--- config.mk ---
export PLATFORM = ihp-sg13g2
export DESIGN_NAME = sysid_info_regs_flat
export DESIGN_NICKNAME = d
export VERILOG_FILES = /design/src/rtl/sysid_info_regs_if.sv /design/src/rtl/sysid_info_regs.sv /design/src/flat_wrapper.sv
export SDC_FILE = /design/constraint.sdc
export NUM_CORES = 1
export LEC_CHECK = 0
export BUFFER_PORTS_ARGS = -buffer_cell sg13g2_buf_2
export CAP_MARGIN = 20
export CORE_ASPECT_RATIO = 0.75
export CORE_MARGIN = 22
export CORE_UTILIZATION = 38
export CTS_CLUSTER_DIAMETER = 30
export DETAILED_ROUTE_END_ITERATION = 16
export GPL_TIMING_DRIVEN = 0
export SYNTH_ARGS = -nofsm -noshare
export SYNTH_HDL_FRONTEND = slang
export SYNTH_SLANG_ARGS = --single-unit
--- constraint.sdc ---
create_clock -name clock -period 1.4 [get_ports clock]
set_input_delay 0.07 -clock clock [delete_from_list [all_inputs] [get_ports clock]]
set_output_delay 0.07 -clock clock [all_outputs]
set_load 0.02 [all_outputs]
--- src/rtl/sysid_info_regs_if.sv ---
// ---------------------------------------------------------------------------
// sysid_info_regs_if
// Avalon-MM slave bundle for the system-identification register block.
//   address       word address (ADDR_W bits)
//   read / write  single-cycle transfer strobes
//   writedata     32-bit write data
//   byteenable    per-byte write lanes
//   readdata      registered read data, driven by the slave
//   readdatavalid one-cycle pulse marking readdata, driven by the slave
// ---------------------------------------------------------------------------
interface sysid_info_regs_if #(
  parameter int ADDR_W = 4
) ();

  logic [ADDR_W-1:0] address;
  logic              read;
  logic              write;
  logic [31:0]       writedata;
  logic [3:0]        byteenable;
  logic [31:0]       readdata;
  logic              readdatavalid;

  modport master (
    output address, read, write, writedata, byteenable,
    input  readdata, readdatavalid
  );

  modport slave (
    input  address, read, write, writedata, byteenable,
    output readdata, readdatavalid
  );

endinterface

--- src/rtl/sysid_info_regs.sv ---
// ---------------------------------------------------------------------------
// sysid_info_regs
// System ID / build timestamp / capability / scratch / user constant words
// plus a prescaled 64-bit uptime counter with a coherent high-word snapshot.
// Reads are registered with a fixed latency of one cycle.
//   clock    sole clock, rising edge
//   reset_n  asynchronous active-low reset
//   bus      Avalon-MM slave (see sysid_info_regs_if)
// ---------------------------------------------------------------------------
module sysid_info_regs #(
  parameter logic [31:0] SYSTEM_ID = 32'h511E_D0FA,
  parameter logic [31:0] TIMESTAMP = 32'd0,
  parameter logic [7:0]  VERSION   = 8'd2,
  parameter int          ADDR_W    = 4,
  parameter int          NUM_USER  = 2,
  parameter logic [((NUM_USER > 0) ? NUM_USER : 1)*32-1:0] USER_WORDS = '0,
  parameter int          PRESCALE  = 1
) (
  input logic               clock,
  input logic               reset_n,
  sysid_info_regs_if.slave  bus
);

  localparam logic [ADDR_W-1:0] ADDR_SYSID     = ADDR_W'(0);
  localparam logic [ADDR_W-1:0] ADDR_TIMESTAMP = ADDR_W'(1);
  localparam logic [ADDR_W-1:0] ADDR_UPTIME_LO = ADDR_W'(2);
  localparam logic [ADDR_W-1:0] ADDR_UPTIME_HI = ADDR_W'(3);
  localparam logic [ADDR_W-1:0] ADDR_SCRATCH   = ADDR_W'(4);
  localparam logic [ADDR_W-1:0] ADDR_CAPS      = ADDR_W'(5);

  localparam logic [31:0] CAPS_WORD   = {16'(NUM_USER), 8'(ADDR_W), VERSION};
  localparam logic [15:0] PRE_LAST    = 16'(PRESCALE - 1);

  logic [63:0] r_counter;
  logic [15:0] r_preCnt;
  logic [31:0] r_hiShadow;
  logic [31:0] r_scratch;
  logic [31:0] r_readdata;
  logic        r_readdatavalid;

  logic [31:0] w_readMux;
  logic [31:0] w_scratchNext;
  logic        w_wrEn;
  logic        w_clear;
  logic        w_tick;

  // A simultaneous read takes priority, so the write is simply dropped.
  assign w_wrEn  = bus.write & ~bus.read;
  assign w_clear = w_wrEn & (bus.address == ADDR_UPTIME_LO);
  assign w_tick  = (r_preCnt == PRE_LAST);

  assign bus.readdata      = r_readdata;
  assign bus.readdatavalid = r_readdatavalid;

  // Read multiplexer; the uptime value is the pre-increment counter so the
  // LO word and the shadowed HI word always come from the same sample.
  always_comb begin
    w_readMux = 32'd0;
    case (bus.address)
      ADDR_SYSID:     w_readMux = SYSTEM_ID;
      ADDR_TIMESTAMP: w_readMux = TIMESTAMP;
      ADDR_UPTIME_LO: w_readMux = r_counter[31:0];
      ADDR_UPTIME_HI: w_readMux = r_hiShadow;
      ADDR_SCRATCH:   w_readMux = r_scratch;
      ADDR_CAPS:      w_readMux = CAPS_WORD;
      default: begin
        for (int k = 0; k < NUM_USER; k++) begin
          if (bus.address == ADDR_W'(6 + k)) begin
            w_readMux = USER_WORDS[k*32 +: 32];
          end
        end
      end
    endcase
  end

  // Byte-lane merge for scratch writes.
  always_comb begin
    w_scratchNext = r_scratch;
    for (int b = 0; b < 4; b++) begin
      if (bus.byteenable[b]) begin
        w_scratchNext[8*b +: 8] = bus.writedata[8*b +: 8];
      end
    end
  end

  // Prescaler and 64-bit uptime counter; a clear write beats a tick.
  always_ff @(posedge clock or negedge reset_n) begin
    if (!reset_n) begin
      r_counter <= '0;
      r_preCnt  <= '0;
    end else if (w_clear) begin
      r_counter <= '0;
      r_preCnt  <= '0;
    end else if (w_tick) begin
      r_counter <= r_counter + 64'd1;
      r_preCnt  <= '0;
    end else begin
      r_preCnt  <= r_preCnt + 16'd1;
    end
  end

  // Registered read path; only a LO read refreshes the high-word shadow.
  always_ff @(posedge clock or negedge reset_n) begin
    if (!reset_n) begin
      r_readdata      <= '0;
      r_readdatavalid <= 1'b0;
      r_hiShadow      <= '0;
    end else begin
      r_readdatavalid <= bus.read;
      if (bus.read) begin
        r_readdata <= w_readMux;
        if (bus.address == ADDR_UPTIME_LO) begin
          r_hiShadow <= r_counter[63:32];
        end
      end
    end
  end

  // Scratch register.
  always_ff @(posedge clock or negedge reset_n) begin
    if (!reset_n) begin
      r_scratch <= '0;
    end else if (w_wrEn && (bus.address == ADDR_SCRATCH)) begin
      r_scratch <= w_scratchNext;
    end
  end

endmodule

--- src/flat_wrapper.sv ---
// flat-port wrapper written by rule: the top's interface ports become plain ports
module sysid_info_regs_flat 
#(
  parameter logic [31:0] SYSTEM_ID = 32'h511E_D0FA,
  parameter logic [31:0] TIMESTAMP = 32'd0,
  parameter logic [7:0]  VERSION   = 8'd2,
  parameter int          ADDR_W    = 4,
  parameter int          NUM_USER  = 2,
  parameter logic [((NUM_USER > 0) ? NUM_USER : 1)*32-1:0] USER_WORDS = '0,
  parameter int          PRESCALE  = 1
)
  (clock, reset_n, bus_address, bus_read, bus_write, bus_writedata, bus_byteenable, bus_readdata, bus_readdatavalid);
  sysid_info_regs_if #(.ADDR_W(ADDR_W)) bus_i ();
  input logic clock;
  input logic reset_n;
  input wire logic [$bits(bus_i.address)-1:0] bus_address;
  input wire logic [$bits(bus_i.read)-1:0] bus_read;
  input wire logic [$bits(bus_i.write)-1:0] bus_write;
  input wire logic [$bits(bus_i.writedata)-1:0] bus_writedata;
  input wire logic [$bits(bus_i.byteenable)-1:0] bus_byteenable;
  output wire logic [$bits(bus_i.readdata)-1:0] bus_readdata;
  output wire logic [$bits(bus_i.readdatavalid)-1:0] bus_readdatavalid;
  assign bus_i.address = bus_address;
  assign bus_i.read = bus_read;
  assign bus_i.write = bus_write;
  assign bus_i.writedata = bus_writedata;
  assign bus_i.byteenable = bus_byteenable;
  assign bus_readdata = bus_i.readdata;
  assign bus_readdatavalid = bus_i.readdatavalid;
  sysid_info_regs #(.SYSTEM_ID(SYSTEM_ID), .TIMESTAMP(TIMESTAMP), .VERSION(VERSION), .ADDR_W(ADDR_W), .NUM_USER(NUM_USER), .USER_WORDS(USER_WORDS), .PRESCALE(PRESCALE)) u_core (.clock(clock), .reset_n(reset_n), .bus(bus_i));
endmodule
# Word-level counts from Yosys, hierarchy flattened
# Index checks and enable logic that the tools add are counted.
# classes
n_bitwise	3
div	0
n_mul	0
eq_ne	4
magnitude_cmp	0
shifts	0
add_sub_neg	2
n_mux	5
n_reduce_logical	9
# op_table
operator	count
$pmux W32 S5	1
$mux W64	2
$add A64 B1 Y64 const B	1
$mux W16	2
$add A16 B1 Y16 const B	1
$logic_not A16 Y1	1
$reduce_and A2 Y1	5
$eq A4 B2 Y1 const B	2
$eq A4 B3 Y1 const B	2
$logic_not A4 Y1	1
$and A1 B1 Y1	2
$reduce_bool A2 Y1	1
$logic_and A1 B1 Y1	1
$not A1 Y1	1
# totals
wordCells	32
n_memories	0
in_bits	44
ram_bits	0
out_inout_bits	33
latchBits	0
ff_bits	177
romBits	0

# Logic depth before layout (Yosys ltp)
# Gate-level depths: netlist of run 1.
# logic_depth
depth_word	4
depth_mapped	10
ltp_nobuf	5

# Least setup slack after synthesis of run 1
# No wires, ideal clock.
# synth_timing
path_kind	flip-flop to flip-flop
from	register u_core.r_counter[3]
to	register u_core.r_counter[53]
period_less_slack_ns	1.419
setup_time_ns	0.122
setup_slack_ns	-0.019
arrival_ns	1.298
stages_incl_launch_ff	10
cell_sequence	dfrbpq_1 buf_8 and4_1 buf_4 and4_1 buf_2 buf_2 nand2_1 nor4_1 mux2_1
# synth_between
elab_chain_cells	3
# synth_rtl
element	line	rtl
start: declaration	sysid_info_regs.sv:34	logic [63:0] r_counter;
start signal: assignment	sysid_info_regs.sv:95	r_counter <= r_counter + 64'd1;
$add A64 B1 Y64	sysid_info_regs.sv:95	
$mux W64	sysid_info_regs.sv:94	end else if (w_tick) begin
$mux W64	sysid_info_regs.sv:91	end else if (w_clear) begin
# No other way between the ends. The select of a mux whose other input is x is not followed.
# A chain may end at the register's enable or synchronous reset.

# Worst setup path in the final report of run 1
# layout_timing
from	register u_core.r_counter[33]
to	register u_core.r_counter[63]
# The elaborated chain is that of the path after synthesis.

==> impl_metrics.sql, run 1 <==
INSERT INTO impl_metrics (metric_group, metric, value, unit) VALUES
('status', 'outcome', 'finished with violations', ''),
('status', 'failed_checks', 'max-fanout violations, negative setup slack', ''),
('power', 'power.share.combinational', '8.9', '%'),
('drt', 'drc', '0', ''),
('setup_path', 'critical_path.endpoint_type', 'flip-flop', ''),
('place', 'hpwlAfterDp', '29.4', 'mm'),
('grt', 'grt_start_max_net_pins', '17', ''),
('worst_hold_path', 'timing.hold.worst.class', 'in -> reg', ''),
('die', 'row_count', '46', ''),
('drt', 'top_layer_used', 'Metal5', ''),
('die', 'core-area', '41200', 'µm²'),
('sta', 'max_fanout_violation_count', '1', ''),
('sta', 'achievable-frequency', '0.631', 'GHz'),
('setup_path', 'worst-endpoint-arrival', '1830', 'ps'),
('power', 'internal_power', '0.0118', 'W'),
('sta', 'finalSetupViolations', '37', ''),
('power', 'vdd_drop_max', '10.8', 'mV'),
('logic_synthesis', 'yosys_warnings', '1', ''),
('worst_hold_path', 'worstHoldEndpoint', 'u_core.bus.readdata[10]', ''),
('cts', 'clock_sinks', '177', ''),
('drt', 'wl_per_cell', '34.0', 'µm'),
('drt', 'detailroute.via_count', '7744', ''),
('setup_path', 'criticalPathCategory', 'reg -> reg', ''),
('drt', 'number_of_design_rule_violations_left_by_the_first_detailed_router_iteration', '524', ''),
('finish', 'most_used_cells_in_the_layout_excluding_fill_and_tap_cells', 'buf_1, dfrbpq_1, buf_2', ''),
('logic_synthesis', 'synth_area', '16000', 'µm²'),
('cts', 'clock_tree_from_tritoncts', 'built', ''),
('logic_synthesis', 'seq_area_frac_synth', '54.1', '%'),
('drt', 'drtAntennaViolNets', '0', ''),
('setup_path', 'critical_path_peak_fanout', '2', ''),
('die', 'height_of_the_die', '222', 'µm'),
('drt', 'metal4RoutedLength', '1.37', 'mm'),
('cts', 'htree_num_levels', '5', ''),
('setup_path', 'startpoint_type', 'flip-flop', ''),
('job', 'maxCapViolations', '0', ''),
('sta', 'fin_clk_skew', '7.42', 'ps'),
('grt', 'wire_length_of_the_first_global_routing_pass', '58.5', 'mm'),
('setup_path', 'reg2reg_setup_slack', '-190', 'ps'),
('drt', 'drt-metal2-wl', '18.9', 'mm'),
('grt', 'vias_in_the_first_global_route', '7798', ''),
('sta', 'final_hold_vios', '0', ''),
('sta', 'grt_setup_unrepaired', 'true', ''),
('power', 'pwr_density_cell', '700', 'nW/µm²'),
('sta', 'finalCriticalPeriod', '1590', 'ps'),
('sta', 'finalCritPeriodShare', '113', '%'),
('setup_path', 'r2r-end', 'u_core.r_counter[63]', ''),
('die', 'die_area', '62400', 'µm²'),
('power', 'p_leak', '1430', 'nW'),
('cts', 'clockBufferDepth', '3', ''),
('grt', 'gr-usage-all-layers', '8.26', '%'),
('sta', 'timing.max_slew.rel_slack', '84.9', '%'),
('place', 'dpl.cell_count', '1015', ''),
('power', 'share_clk_of_total_power', '35.6', '%'),
('sta', 'final_critical_path_setup_slack', '-185', 'ps'),
('cts', 'cts-root-buf', 'buf_8', ''),
('finish', 'finished_layout_cell_area', '20900', 'µm²'),
('cts', 'insertion_delay', '380', 'ps'),
('drt', 'dr_wl_metal3', '20.2', 'mm'),
('sta', 'tightest_slew', '379', 'ps'),
('cts', 'cts_inserted_buffers', '49', ''),
('finish', 'layout_commonest_cell', 'buf_1', ''),
('drt', 'via_per_inst', '6.47', ''),
('cts', 'clkTransAtPathRegs', '30', 'ps'),
('drt', 'drt_pre_antenna_iters', '5', ''),
('finish', 'diodes', '0', ''),
('logic_synthesis', 'post_synth_inst_count', '867', ''),
('logic_synthesis', 'ys_ff_latch', '177', ''),
('finish', 'flow.area_growth_from_synthesis', '30.3', '%'),
('setup_path', 'cp_data_required_time', '1650', 'ps'),
('die', 'die_width', '281', 'µm'),
('logic_synthesis', 'postSynthNetCount', '911', '');
timing repair:
| item | in CTS | in global routing |
|---|---|---|
| endpoints found under the hold margin | 34 | 0 |
| setup buffers | 39 | 65 |
| gates resized for setup | 85 | 64 |
| pin swaps | 51 | 41 |
| setup endpoints to repair | 78 | 73 |
| gates cloned | 0 | 0 |
| hold buffers | 34 | 0 |
final cells by class:
| type | count | area [µm²] |
|---|---|---|
| fillers | 2244 | 20300 |
| flip-flops and latches | 177 | 8730 |
| multi-input cells | 588 | 6680 |
| repair buffers | 281 | 3060 |
| clock buffers | 49 | 1500 |
| plain buffers | 68 | 737 |
| inverters | 18 | 98.0 |
| clock inverters | 15 | 81.6 |
logic make-up after synthesis:
family	Yosys count	synth area share [%]
compound gates	143	8.86
xor+xnor	27	2.44
buf+inv	102	5.42
flops	177	54.1
mux	82	9.28
simple gates	336	19.9
critical path: stages, from the launching register on:
cell and delay, ps:
dfrbpq_1 190, buf_8 70, nand4_1 110, buf_4 110, nor4_2 210, nand4_1 140, buf_4 120, buf_1 90
buf_8 80, nor4_2 120, mux2_1 200
stage by stage:
stage	hold WS (ps)	total power (W)	util [%]	TNS, ps	setup WS (ps)
2_1_floorplan	102	0.00876	-	0	3.22
3_3_place_gp	167	0.00920	40.6	-201400	-1190
3_5_place_dp	166	0.00926	41.9	-42550	-893
4_1_cts	72.2	0.0146	49.2	-5030	-183
5_1_grt	90.7	0.0150	50.7	-6900	-254
6_report	84.8	0.0146	50.7	-4760	-185
per-layer routing:
layer,up-vias,track usage (%)
Metal4,10,0.148
Metal1,3835,-
Metal3,240,14.9
Metal2,3659,18.4
Metal5,-,0
how the worst max path moves through the flow:
| stage | from | to | cells after the start |
|---|---|---|---|
| finish | u_core.r_counter[33] | u_core.r_counter[63] | 10 |
| global route | u_core.r_counter[19] | u_core.r_counter[38] | 10 |
| CTS | u_core.r_counter[3] | u_core.r_counter[43] | 12 |
| detailed placement | u_core.r_counter[0] | u_core.r_counter[60] | 13 |
| global placement | reset_n | u_core.r_scratch[24] | 1 |
| floorplan | u_core.r_counter[0] | u_core.r_counter[55] | 9 |
synthesized netlist by cell type (18+ instances only):
master	number	area [µm²]
a21oi_1	74	671
and2_1	46	417
buf_1	50	363
buf_2	24	218
dfrbpq_1	177	8670
inv_1	18	98.0
mux2_1	82	1490
nand2_1	43	312
nand3_1	24	218
nand4_1	36	392
nor2_1	99	719
o21ai_1	37	336
power groups by stage:
stage,combinational [W],sequential (W),clock (W)
6_report,0.00130,0.00812,0.00521
3_3_place_gp,0.00108,0.00812,0
4_1_cts,0.00130,0.00806,0.00519
2_1_floorplan,0.000738,0.00803,0
3_5_place_dp,0.00117,0.00809,0
5_1_grt,0.00141,0.00817,0.00542
state kept, by name (all words and copies together) (netlist names):
signal	flops
u_core.r_scratch	32
u_core.r_counter	64
u_core.r_preCnt	16
u_core.r_hiShadow	32
u_core.bus.readdatavalid	1
u_core.bus.readdata	32
Power figures use the tool's default switching activity.
==> run 2: changes to the inputs <==
- ABC_AREA: unset -> 1
==> run 2 against run 1 <==
The flow still finishes with violations (max-fanout violations, negative setup slack). Combinational power is 8% lower. Utilization about the same. Count of clock-buffer cells in the layout stayed put. Sequential share of layout area up 2.3 points. Area after synthesis decreased by 6.5%.
==> impl_metrics.sql, run 2 <==
INSERT INTO impl_metrics (metric_group, metric, value, unit) VALUES
('status', 'outcome', 'finished with violations', ''),
('status', 'failed_checks', 'max-fanout violations, negative setup slack', ''),
('grt', 'wire_length_of_the_first_global_routing_pass', '57.2', 'mm'),
('sta', 'finalCriticalPeriod', '2200', 'ps'),
('logic_synthesis', 'yosys.cell_types.count', '26', ''),
('grt', 'vias_in_the_first_global_route', '7896', ''),
('grt', 'grt_antenna_before_repair', '0', ''),
('setup_path', 'worst_path_dominant_cell_family', 'simple AND/OR/NAND/NOR gates', ''),
('die', 'height_of_the_die', '216', 'µm'),
('place', 'post-place-ws', '-1100', 'ps'),
('power', 'vdd_drop_max', '6.12', 'mV'),
('finish', 'largest_reg_flops', '64', ''),
('logic_synthesis', 'synth_ff_type', 'dfrbpq_1', ''),
('grt', 'globalRouteOverflowTotal', '0', ''),
('logic_synthesis', 'post_synth.cell_area_avg', '16.5', 'µm²'),
('cts', 'cts-root-buf', 'buf_8', ''),
('drt', 'detailroute.via_count', '7908', ''),
('setup_path', 'worst-endpoint-arrival', '2440', 'ps'),
('sta', 'fin_clk_skew', '9.62', 'ps'),
('setup_path', 'cp_cell_sequence', 'nand2_1 -> inv_1 -> nand3_1 -> nor3_2 -> buf_1 -> nand3_1 -> buf_2 -> nor3_2 -> nand3_1 -> buf_1 -> nor3_2 -> nand3_1 -> buf_2 -> nor2_2 -> and3_1 -> nor3_2', ''),
('logic_synthesis', 'seq_area_frac_synth', '57.8', '%'),
('finish', 'layout_commonest_cell', 'buf_1', ''),
('sta', 'grt_setup_unrepaired', 'true', ''),
('grt', 'grt_start_max_net_pins', '17', ''),
('drt', 'wl_per_cell', '31.1', 'µm'),
('finish', 'final.fill_count', '2172', ''),
('logic_synthesis', 'yosysTopAreaCell', 'dfrbpq_1', ''),
('finish', 'max_flop_register', 'u_core.r_counter', ''),
('cts', 'clkTransAtPathRegs', '30', 'ps'),
('cts', 'insertion_delay', '380', 'ps'),
('die', 'initial_core_util', '38.5', '%'),
('finish', 'final_net_count', '1285', ''),
('sta', 'final_hold_vios', '0', ''),
('drt', 'drt_pre_antenna_iters', '5', ''),
('sta', 'tightest_slew', '542', 'ps'),
('worst_hold_path', 'timing.hold.worst.class', 'in -> reg', ''),
('setup_path', 'cp_data_required_time', '1640', 'ps'),
('drt', 'via_per_inst', '6.31', ''),
('die', 'row_count', '45', ''),
('finish', 'diodes', '0', ''),
('cts', 'clock_sinks', '177', ''),
('die', 'core-area', '38900', 'µm²'),
('die', 'top_level_ports', '77', ''),
('worst_hold_path', 'hold_depth', '4', ''),
('worst_hold_path', 'hold_start', 'bus_read', ''),
('worst_hold_path', 'worstHoldEndpoint', 'u_core.bus.readdata[0]', ''),
('logic_synthesis', 'netlist.area_leader.share', '57.8', '%'),
('cts', 'clock_tree_from_tritoncts', 'built', ''),
('setup_path', 'r2r_cells', '16', ''),
('place', 'gpl_congestion', '0.456', ''),
('cts', 'clockBufferDepth', '3', ''),
('place', 'hpwlAfterDp', '27.8', 'mm'),
('setup_path', 'critical_path.endpoint_type', 'flip-flop', ''),
('finish', 'multi_input_comb_area', '5710', 'µm²'),
('sta', 'finalSetupViolations', '57', ''),
('die', 'taps', '0', ''),
('power', 'pwr_density_cell', '729', 'nW/µm²'),
('cts', 'htree_num_levels', '5', ''),
('logic_synthesis', 'synthTopCellsByCount', 'dfrbpq_1, inv_1, nand2_1, nor2_1, o21ai_1', ''),
('finish', 'most_used_cells_in_the_layout_excluding_fill_and_tap_cells', 'buf_1, dfrbpq_1, inv_1', ''),
('setup_path', 'r2r-end', 'u_core.r_counter[54]', ''),
('sta', 'max_fanout_violation_count', '1', ''),
('setup_path', 'critical_path_peak_fanout', '5', ''),
('die', 'die_width', '273', 'µm'),
('finish', 'flow.area_growth_from_synthesis', '31.5', '%'),
('sta', 'final_max_slew_viol_count', '0', ''),
('place', 'io_buffers', '76', ''),
('logic_synthesis', 'postSynthNetCount', '952', ''),
('logic_synthesis', 'yosys_warnings', '1', ''),
('finish', 'area.sequential', '8700', 'µm²'),
('drt', 'number_of_design_rule_violations_left_by_the_first_detailed_router_iteration', '442', ''),
('place', 'dpl.cell_count', '1050', ''),
('setup_path', 'reg2reg_setup_slack', '-800', 'ps'),
('finish', 'stdcell_count', '1254', ''),
('grt', 'gr-usage-all-layers', '8.49', '%'),
('logic_synthesis', 'most_used_standard_cell_by_instance_count_after_synthesis', 'dfrbpq_1', ''),
('sta', 'achievable-frequency', '0.455', 'GHz'),
('drt', 'drtAntennaViolNets', '0', ''),
('setup_path', 'crit-reg2reg-launch', 'u_core.r_counter[12]', ''),
('sta', 'final_critical_path_setup_slack', '-799', 'ps'),
('logic_synthesis', 'synth_area', '15000', 'µm²'),
('drt', 'postRouteWirelength', '39.0', 'mm'),
('die', 'die_area', '59100', 'µm²'),
('setup_path', 'crit_slowest_cell', 'dfrbpq_1', ''),
('cts', 'cts_inserted_buffers', '49', ''),
('setup_path', 'critical_path.n_buffers_inverters', '5', ''),
('power', 'p_leak', '1340', 'nW'),
('logic_synthesis', 'netlist_top_cells_area', 'dfrbpq_1, nand2_1, inv_1', ''),
('setup_path', 'critPathMaxStageDelay', '220', 'ps'),
('sta', 'timing.max_slew.rel_slack', '78.4', '%'),
('setup_path', 'startpoint_type', 'flip-flop', ''),
('job', 'maxCapViolations', '0', ''),
('logic_synthesis', 'post_synth_inst_count', '908', ''),
('logic_synthesis', 'ys_ff_latch', '177', ''),
('setup_path', 'criticalPathCategory', 'reg -> reg', ''),
('drt', 'drc', '0', ''),
('sta', 'finalCritPeriodShare', '157', '%'),
('finish', 'layout-drive-gt1-share', '23.2', '%');
-- run 2: worst max-delay path by stage --
| stage | startpoint | end | slack, ps | cells past startpoint |
|---|---|---|---|---|
| 6_report | u_core.r_counter[12] | u_core.r_counter[54] | -800 | 16 |
| 5_1_grt | u_core.r_counter[2] | u_core.r_counter[63] | -960 | 17 |
| 4_1_cts | u_core.r_counter[0] | u_core.r_counter[61] | -670 | 16 |
| 3_5_place_dp | bus_address[1] | u_core.r_counter[53] | -1100 | 16 |
| 3_3_place_gp | reset_n | u_core.r_scratch[14] | -1200 | 1 |
| 2_1_floorplan | u_core.r_counter[2] | u_core.r_counter[42] | -330 | 17 |
-- run 2: final cells by class --
cell class / instances / share of cell area, %
Buffer: 36 / 1.45
Clock inverter: 15 / 0.414
Inverter: 132 / 3.78
Sequential cell: 177 / 44.1
Timing Repair Buffer: 283 / 13.7
Multi-Input combinational cell: 562 / 28.9
Clock buffer: 49 / 7.63
-- run 2: worst register-to-register path, delay by kind of cell (launching register included) --
| kind | cells | stage delay [ps] |
|---|---|---|
| DFF | 1 | 220 |
| and+or+nand+nor | 11 | 1300 |
| buffers and inverters | 5 | 530 |
-- run 2: power by group --
part | total [W] | internal (W) | switching (W)
clock network | 0.00513 | 0.00342 | 0.00171
registers | 0.00804 | 0.00772 | 0.000319
logic | 0.00120 | 0.000534 | 0.000665
-- run 2: timing repair --
action / 4_1_cts / 5_1_grt
hold buffers: 36 / 0
gates resized for setup: 54 / 70
endpoints found under the hold margin: 34 / 0
setup endpoints to repair: 104 / 78
pin swaps: 27 / 38
setup buffers: 93 / 40
-- run 2: through the flow --
step / hold slack (ps) / setup TNS [ps] / instance area (µm²) / power (W) / util, %
after detailed placement: 251 / -75020 / 16300 / 0.00905 / 41.8
after global routing: 19.1 / -32420 / 19700 / 0.0148 / 50.6
final: 50.5 / -24840 / 19700 / 0.0144 / 50.6
after CTS: 16.3 / -21890 / 19300 / 0.0143 / 49.7
after global placement: 249 / -243060 / 15800 / 0.00902 / 40.6
after floorplan: 102 / -7540 / 15100 / 0.00858 / -
-- run 2: routing by layer --
metal	up-vias	track usage (%)	wire length, µm
Metal1	3889	-	-
Metal2	3712	19.8	19100
Metal3	305	14.1	17500
Metal4	2	0.591	2380
Metal5	-	0	10
-- run 2: cells by family (layout without fill, tap and decap cells) --
logic type	Yosys count	count (layout)	synth area share, %
AO/OA/AOI/OAI	184	184	12.4
buffers and inverters	169	515	6.72
AND/OR/NAND/NOR	350	350	19.7
multiplexers	27	27	3.27
flip-flops	177	177	57.8
XOR/XNOR	1	1	0.0968
==> run 3: changes to the inputs <==
- CAP_MARGIN: 20 -> 30
- clock period: 1.4 -> 2.4 ns (I/O delays scaled with it)
==> run 3 against run 2 <==
The run ends with max-fanout violations unresolved. Sequential share of layout area up 3.0 points. Worst hold slack better by 7.6 ps. Critical endpoint is now u_core.r_counter[51]. Final cell count decreased by 7.6%.
==> impl_metrics.sql, run 3 (synthesized netlist as in run 2, its figures left out) <==
INSERT INTO impl_metrics (metric_group, metric, value, unit) VALUES
('setup_path', 'crit_slowest_cell', 'dfrbpq_1', ''),
('cts', 'insertion_delay', '380', 'ps'),
('drt', 'via_per_inst', '6.42', ''),
('setup_path', 'critical_path.endpoint_type', 'flip-flop', ''),
('worst_hold_path', 'timing.hold.worst.class', 'in -> reg', ''),
('sta', 'tightest_slew', '509', 'ps'),
('drt', 'drt_pre_antenna_iters', '4', ''),
('cts', 'htree_num_levels', '5', ''),
('die', 'die_area', '59100', 'µm²'),
('grt', 'wire_length_of_the_first_global_routing_pass', '54.0', 'mm'),
('power', 'p_leak', '1390', 'nW'),
('cts', 'cts_inserted_buffers', '49', ''),
('drt', 'postRouteWirelength', '36.2', 'mm'),
('die', 'height_of_the_die', '216', 'µm'),
('sta', 'hold-worst-slack', '58.1', 'ps'),
('setup_path', 'cp_data_required_time', '2660', 'ps'),
('setup_path', 'r2r-end', 'u_core.r_counter[51]', ''),
('die', 'top_level_ports', '77', ''),
('setup_path', 'reg2reg_setup_slack', '140', 'ps'),
('finish', 'layout_commonest_cell', 'dfrbpq_1', ''),
('setup_path', 'criticalPathCategory', 'reg -> reg', ''),
('die', 'die_width', '273', 'µm'),
('setup_path', 'critPathMaxStageDelay', '230', 'ps'),
('sta', 'finalCriticalPeriod', '2260', 'ps'),
('cts', 'cts-root-buf', 'buf_8', ''),
('sta', 'final_max_slew_viol_count', '0', ''),
('sta', 'max_fanout_violation_count', '1', ''),
('sta', 'fin_clk_skew', '10.3', 'ps'),
('finish', 'final_net_count', '1190', ''),
('cts', 'clkTransAtPathRegs', '30', 'ps'),
('die', 'row_count', '45', ''),
('drt', 'drc', '0', ''),
('setup_path', 'r2r_cells', '15', ''),
('cts', 'cts_repair_resize_count', '0', ''),
('drt', 'number_of_design_rule_violations_left_by_the_first_detailed_router_iteration', '473', ''),
('finish', 'flow.area_growth_from_synthesis', '22.6', '%'),
('cts', 'clockBufferDepth', '3', ''),
('finish', 'diodes', '0', ''),
('place', 'post-place-ws', '-82.0', 'ps'),
('cts', 'clock_tree_from_tritoncts', 'built', ''),
('drt', 'drtAntennaViolNets', '0', ''),
('setup_path', 'startpoint_type', 'flip-flop', ''),
('job', 'maxCapViolations', '0', ''),
('sta', 'timing.max_slew.rel_slack', '79.7', '%'),
('setup_path', 'critical_path.n_buffers_inverters', '3', ''),
('grt', 'gr-usage-all-layers', '8.00', '%'),
('place', 'hpwlAfterDp', '27.4', 'mm'),
('status', 'outcome', 'finished with violations', ''),
('finish', 'max_flop_register', 'u_core.r_counter', ''),
('die', 'taps', '0', ''),
('drt', 'wl_per_cell', '31.2', 'µm'),
('sta', 'final_critical_path_setup_slack', '143', 'ps'),
('place', 'io_buffers', '76', ''),
('setup_path', 'worst-endpoint-arrival', '2510', 'ps'),
('status', 'failed_checks', 'max-fanout violations', ''),
('finish', 'final.fill_count', '2292', ''),
('sta', 'finalSetupViolations', '0', ''),
('setup_path', 'crit-reg2reg-launch', 'u_core.r_counter[1]', ''),
('grt', 'grt_start_max_net_pins', '17', ''),
('cts', 'clock_sinks', '177', ''),
('sta', 'final_hold_vios', '0', ''),
('finish', 'largest_reg_flops', '64', ''),
('power', 'vdd_drop_max', '5.87', 'mV'),
('worst_hold_path', 'hold_depth', '4', ''),
('grt', 'vias_in_the_first_global_route', '7510', ''),
('die', 'initial_core_util', '38.5', '%'),
('die', 'core-area', '38900', 'µm²'),
('setup_path', 'cp_cell_sequence', 'nand3_1 -> inv_2 -> nand2_2 -> nor3_2 -> nand4_1 -> buf_2 -> nor3_2 -> nand3_1 -> nor3_2 -> nand3_1 -> buf_1 -> nor2_1 -> nand2b_1 -> o21ai_1 -> nor2b_1', ''),
('finish', 'finish.utilization', '47.2', '%'),
('power', 'pwr_density_cell', '450', 'nW/µm²'),
('sta', 'achievable-frequency', '0.443', 'GHz'),
('finish', 'layout-drive-gt1-share', '12.9', '%'),
('drt', 'detailroute.via_count', '7439', ''),
('worst_hold_path', 'hold_start', 'bus_byteenable[3]', ''),
('grt', 'globalRouteOverflowTotal', '0', ''),
('setup_path', 'critical_path_peak_fanout', '5', ''),
('place', 'gpl_congestion', '0.460', ''),
('worst_hold_path', 'worstHoldEndpoint', 'u_core.r_scratch[26]', ''),
('sta', 'finalCritPeriodShare', '94.1', '%'),
('setup_path', 'worst_path_dominant_cell_family', 'simple AND/OR/NAND/NOR gates', ''),
('finish', 'most_used_cells_in_the_layout_excluding_fill_and_tap_cells', 'dfrbpq_1, inv_1, buf_1', ''),
('grt', 'grt_antenna_before_repair', '0', '');
-- run 3: how the worst max path moves through the flow --
stage / from / end / cells after the start
after global routing: u_core.r_counter[1] / u_core.r_counter[51] / 15
after floorplan: u_core.r_counter[0] / u_core.r_counter[42] / 17
after detailed placement: bus_address[1] / u_core.r_counter[53] / 16
after global placement: reset_n / u_core.r_scratch[2] / 1
after CTS: u_core.r_counter[0] / u_core.r_counter[51] / 14
final: u_core.r_counter[1] / u_core.r_counter[51] / 15
-- run 3: final cells by class --
type                            count  area [µm²]  share of cell area (%)
Timing Repair Buffer              187        1810                    9.82
Clock inverter                     15        81.6                   0.444
Sequential cell                   177        8670                    47.2
Multi-Input combinational cell    562        5320                    28.9
Inverter                          132         722                    3.93
Clock buffer                       49        1500                    8.18
Buffer                             37         285                    1.55
-- run 3: repair_timing --
action / CTS / global route
endpoints found under the setup margin: 3 / 20
hold buffers: 34 / 0
pin swaps: 1 / 5
endpoints found under the hold margin: 33 / 0
setup buffers: 1 / 9
gates cloned: 0 / 0
-- run 3: layer usage --
metal / routed length (µm) / vias up / track usage, %
Metal1: - / 3688 / -
Metal4: 1490 / 0 / 0.281
Metal5: 0 / - / 0
Metal2: 18000 / 3542 / 18.8
Metal3: 16700 / 209 / 13.4
-- run 3: stage by stage --
stage	area, µm²	power, W	cells	setup TNS, ps
after global routing	18400	0.00851	1159	-3.47
after global placement	15700	0.00524	984	-29980
after floorplan	15000	0.00498	908	0
after CTS	18300	0.00828	1150	0
final	18400	0.00828	1159	0
after detailed placement	16200	0.00526	1051	-82.0
-- run 3: where the power goes --
part | internal [W] | total, W | switching, W
combinational | 0.000263 | 0.000603 | 0.000341
clock | 0.00200 | 0.00301 | 0.00101
sequential | 0.00449 | 0.00467 | 0.000176
total | 0.00675 | 0.00828 | 0.00153
-- run 3: worst reg2reg max path, delay by kind of cell, from the launching register on --
family / cells / stage delay [ps]
simple gates: 11 / 1470
buf+inv: 3 / 330
flops: 1 / 230
compound gates: 1 / 110
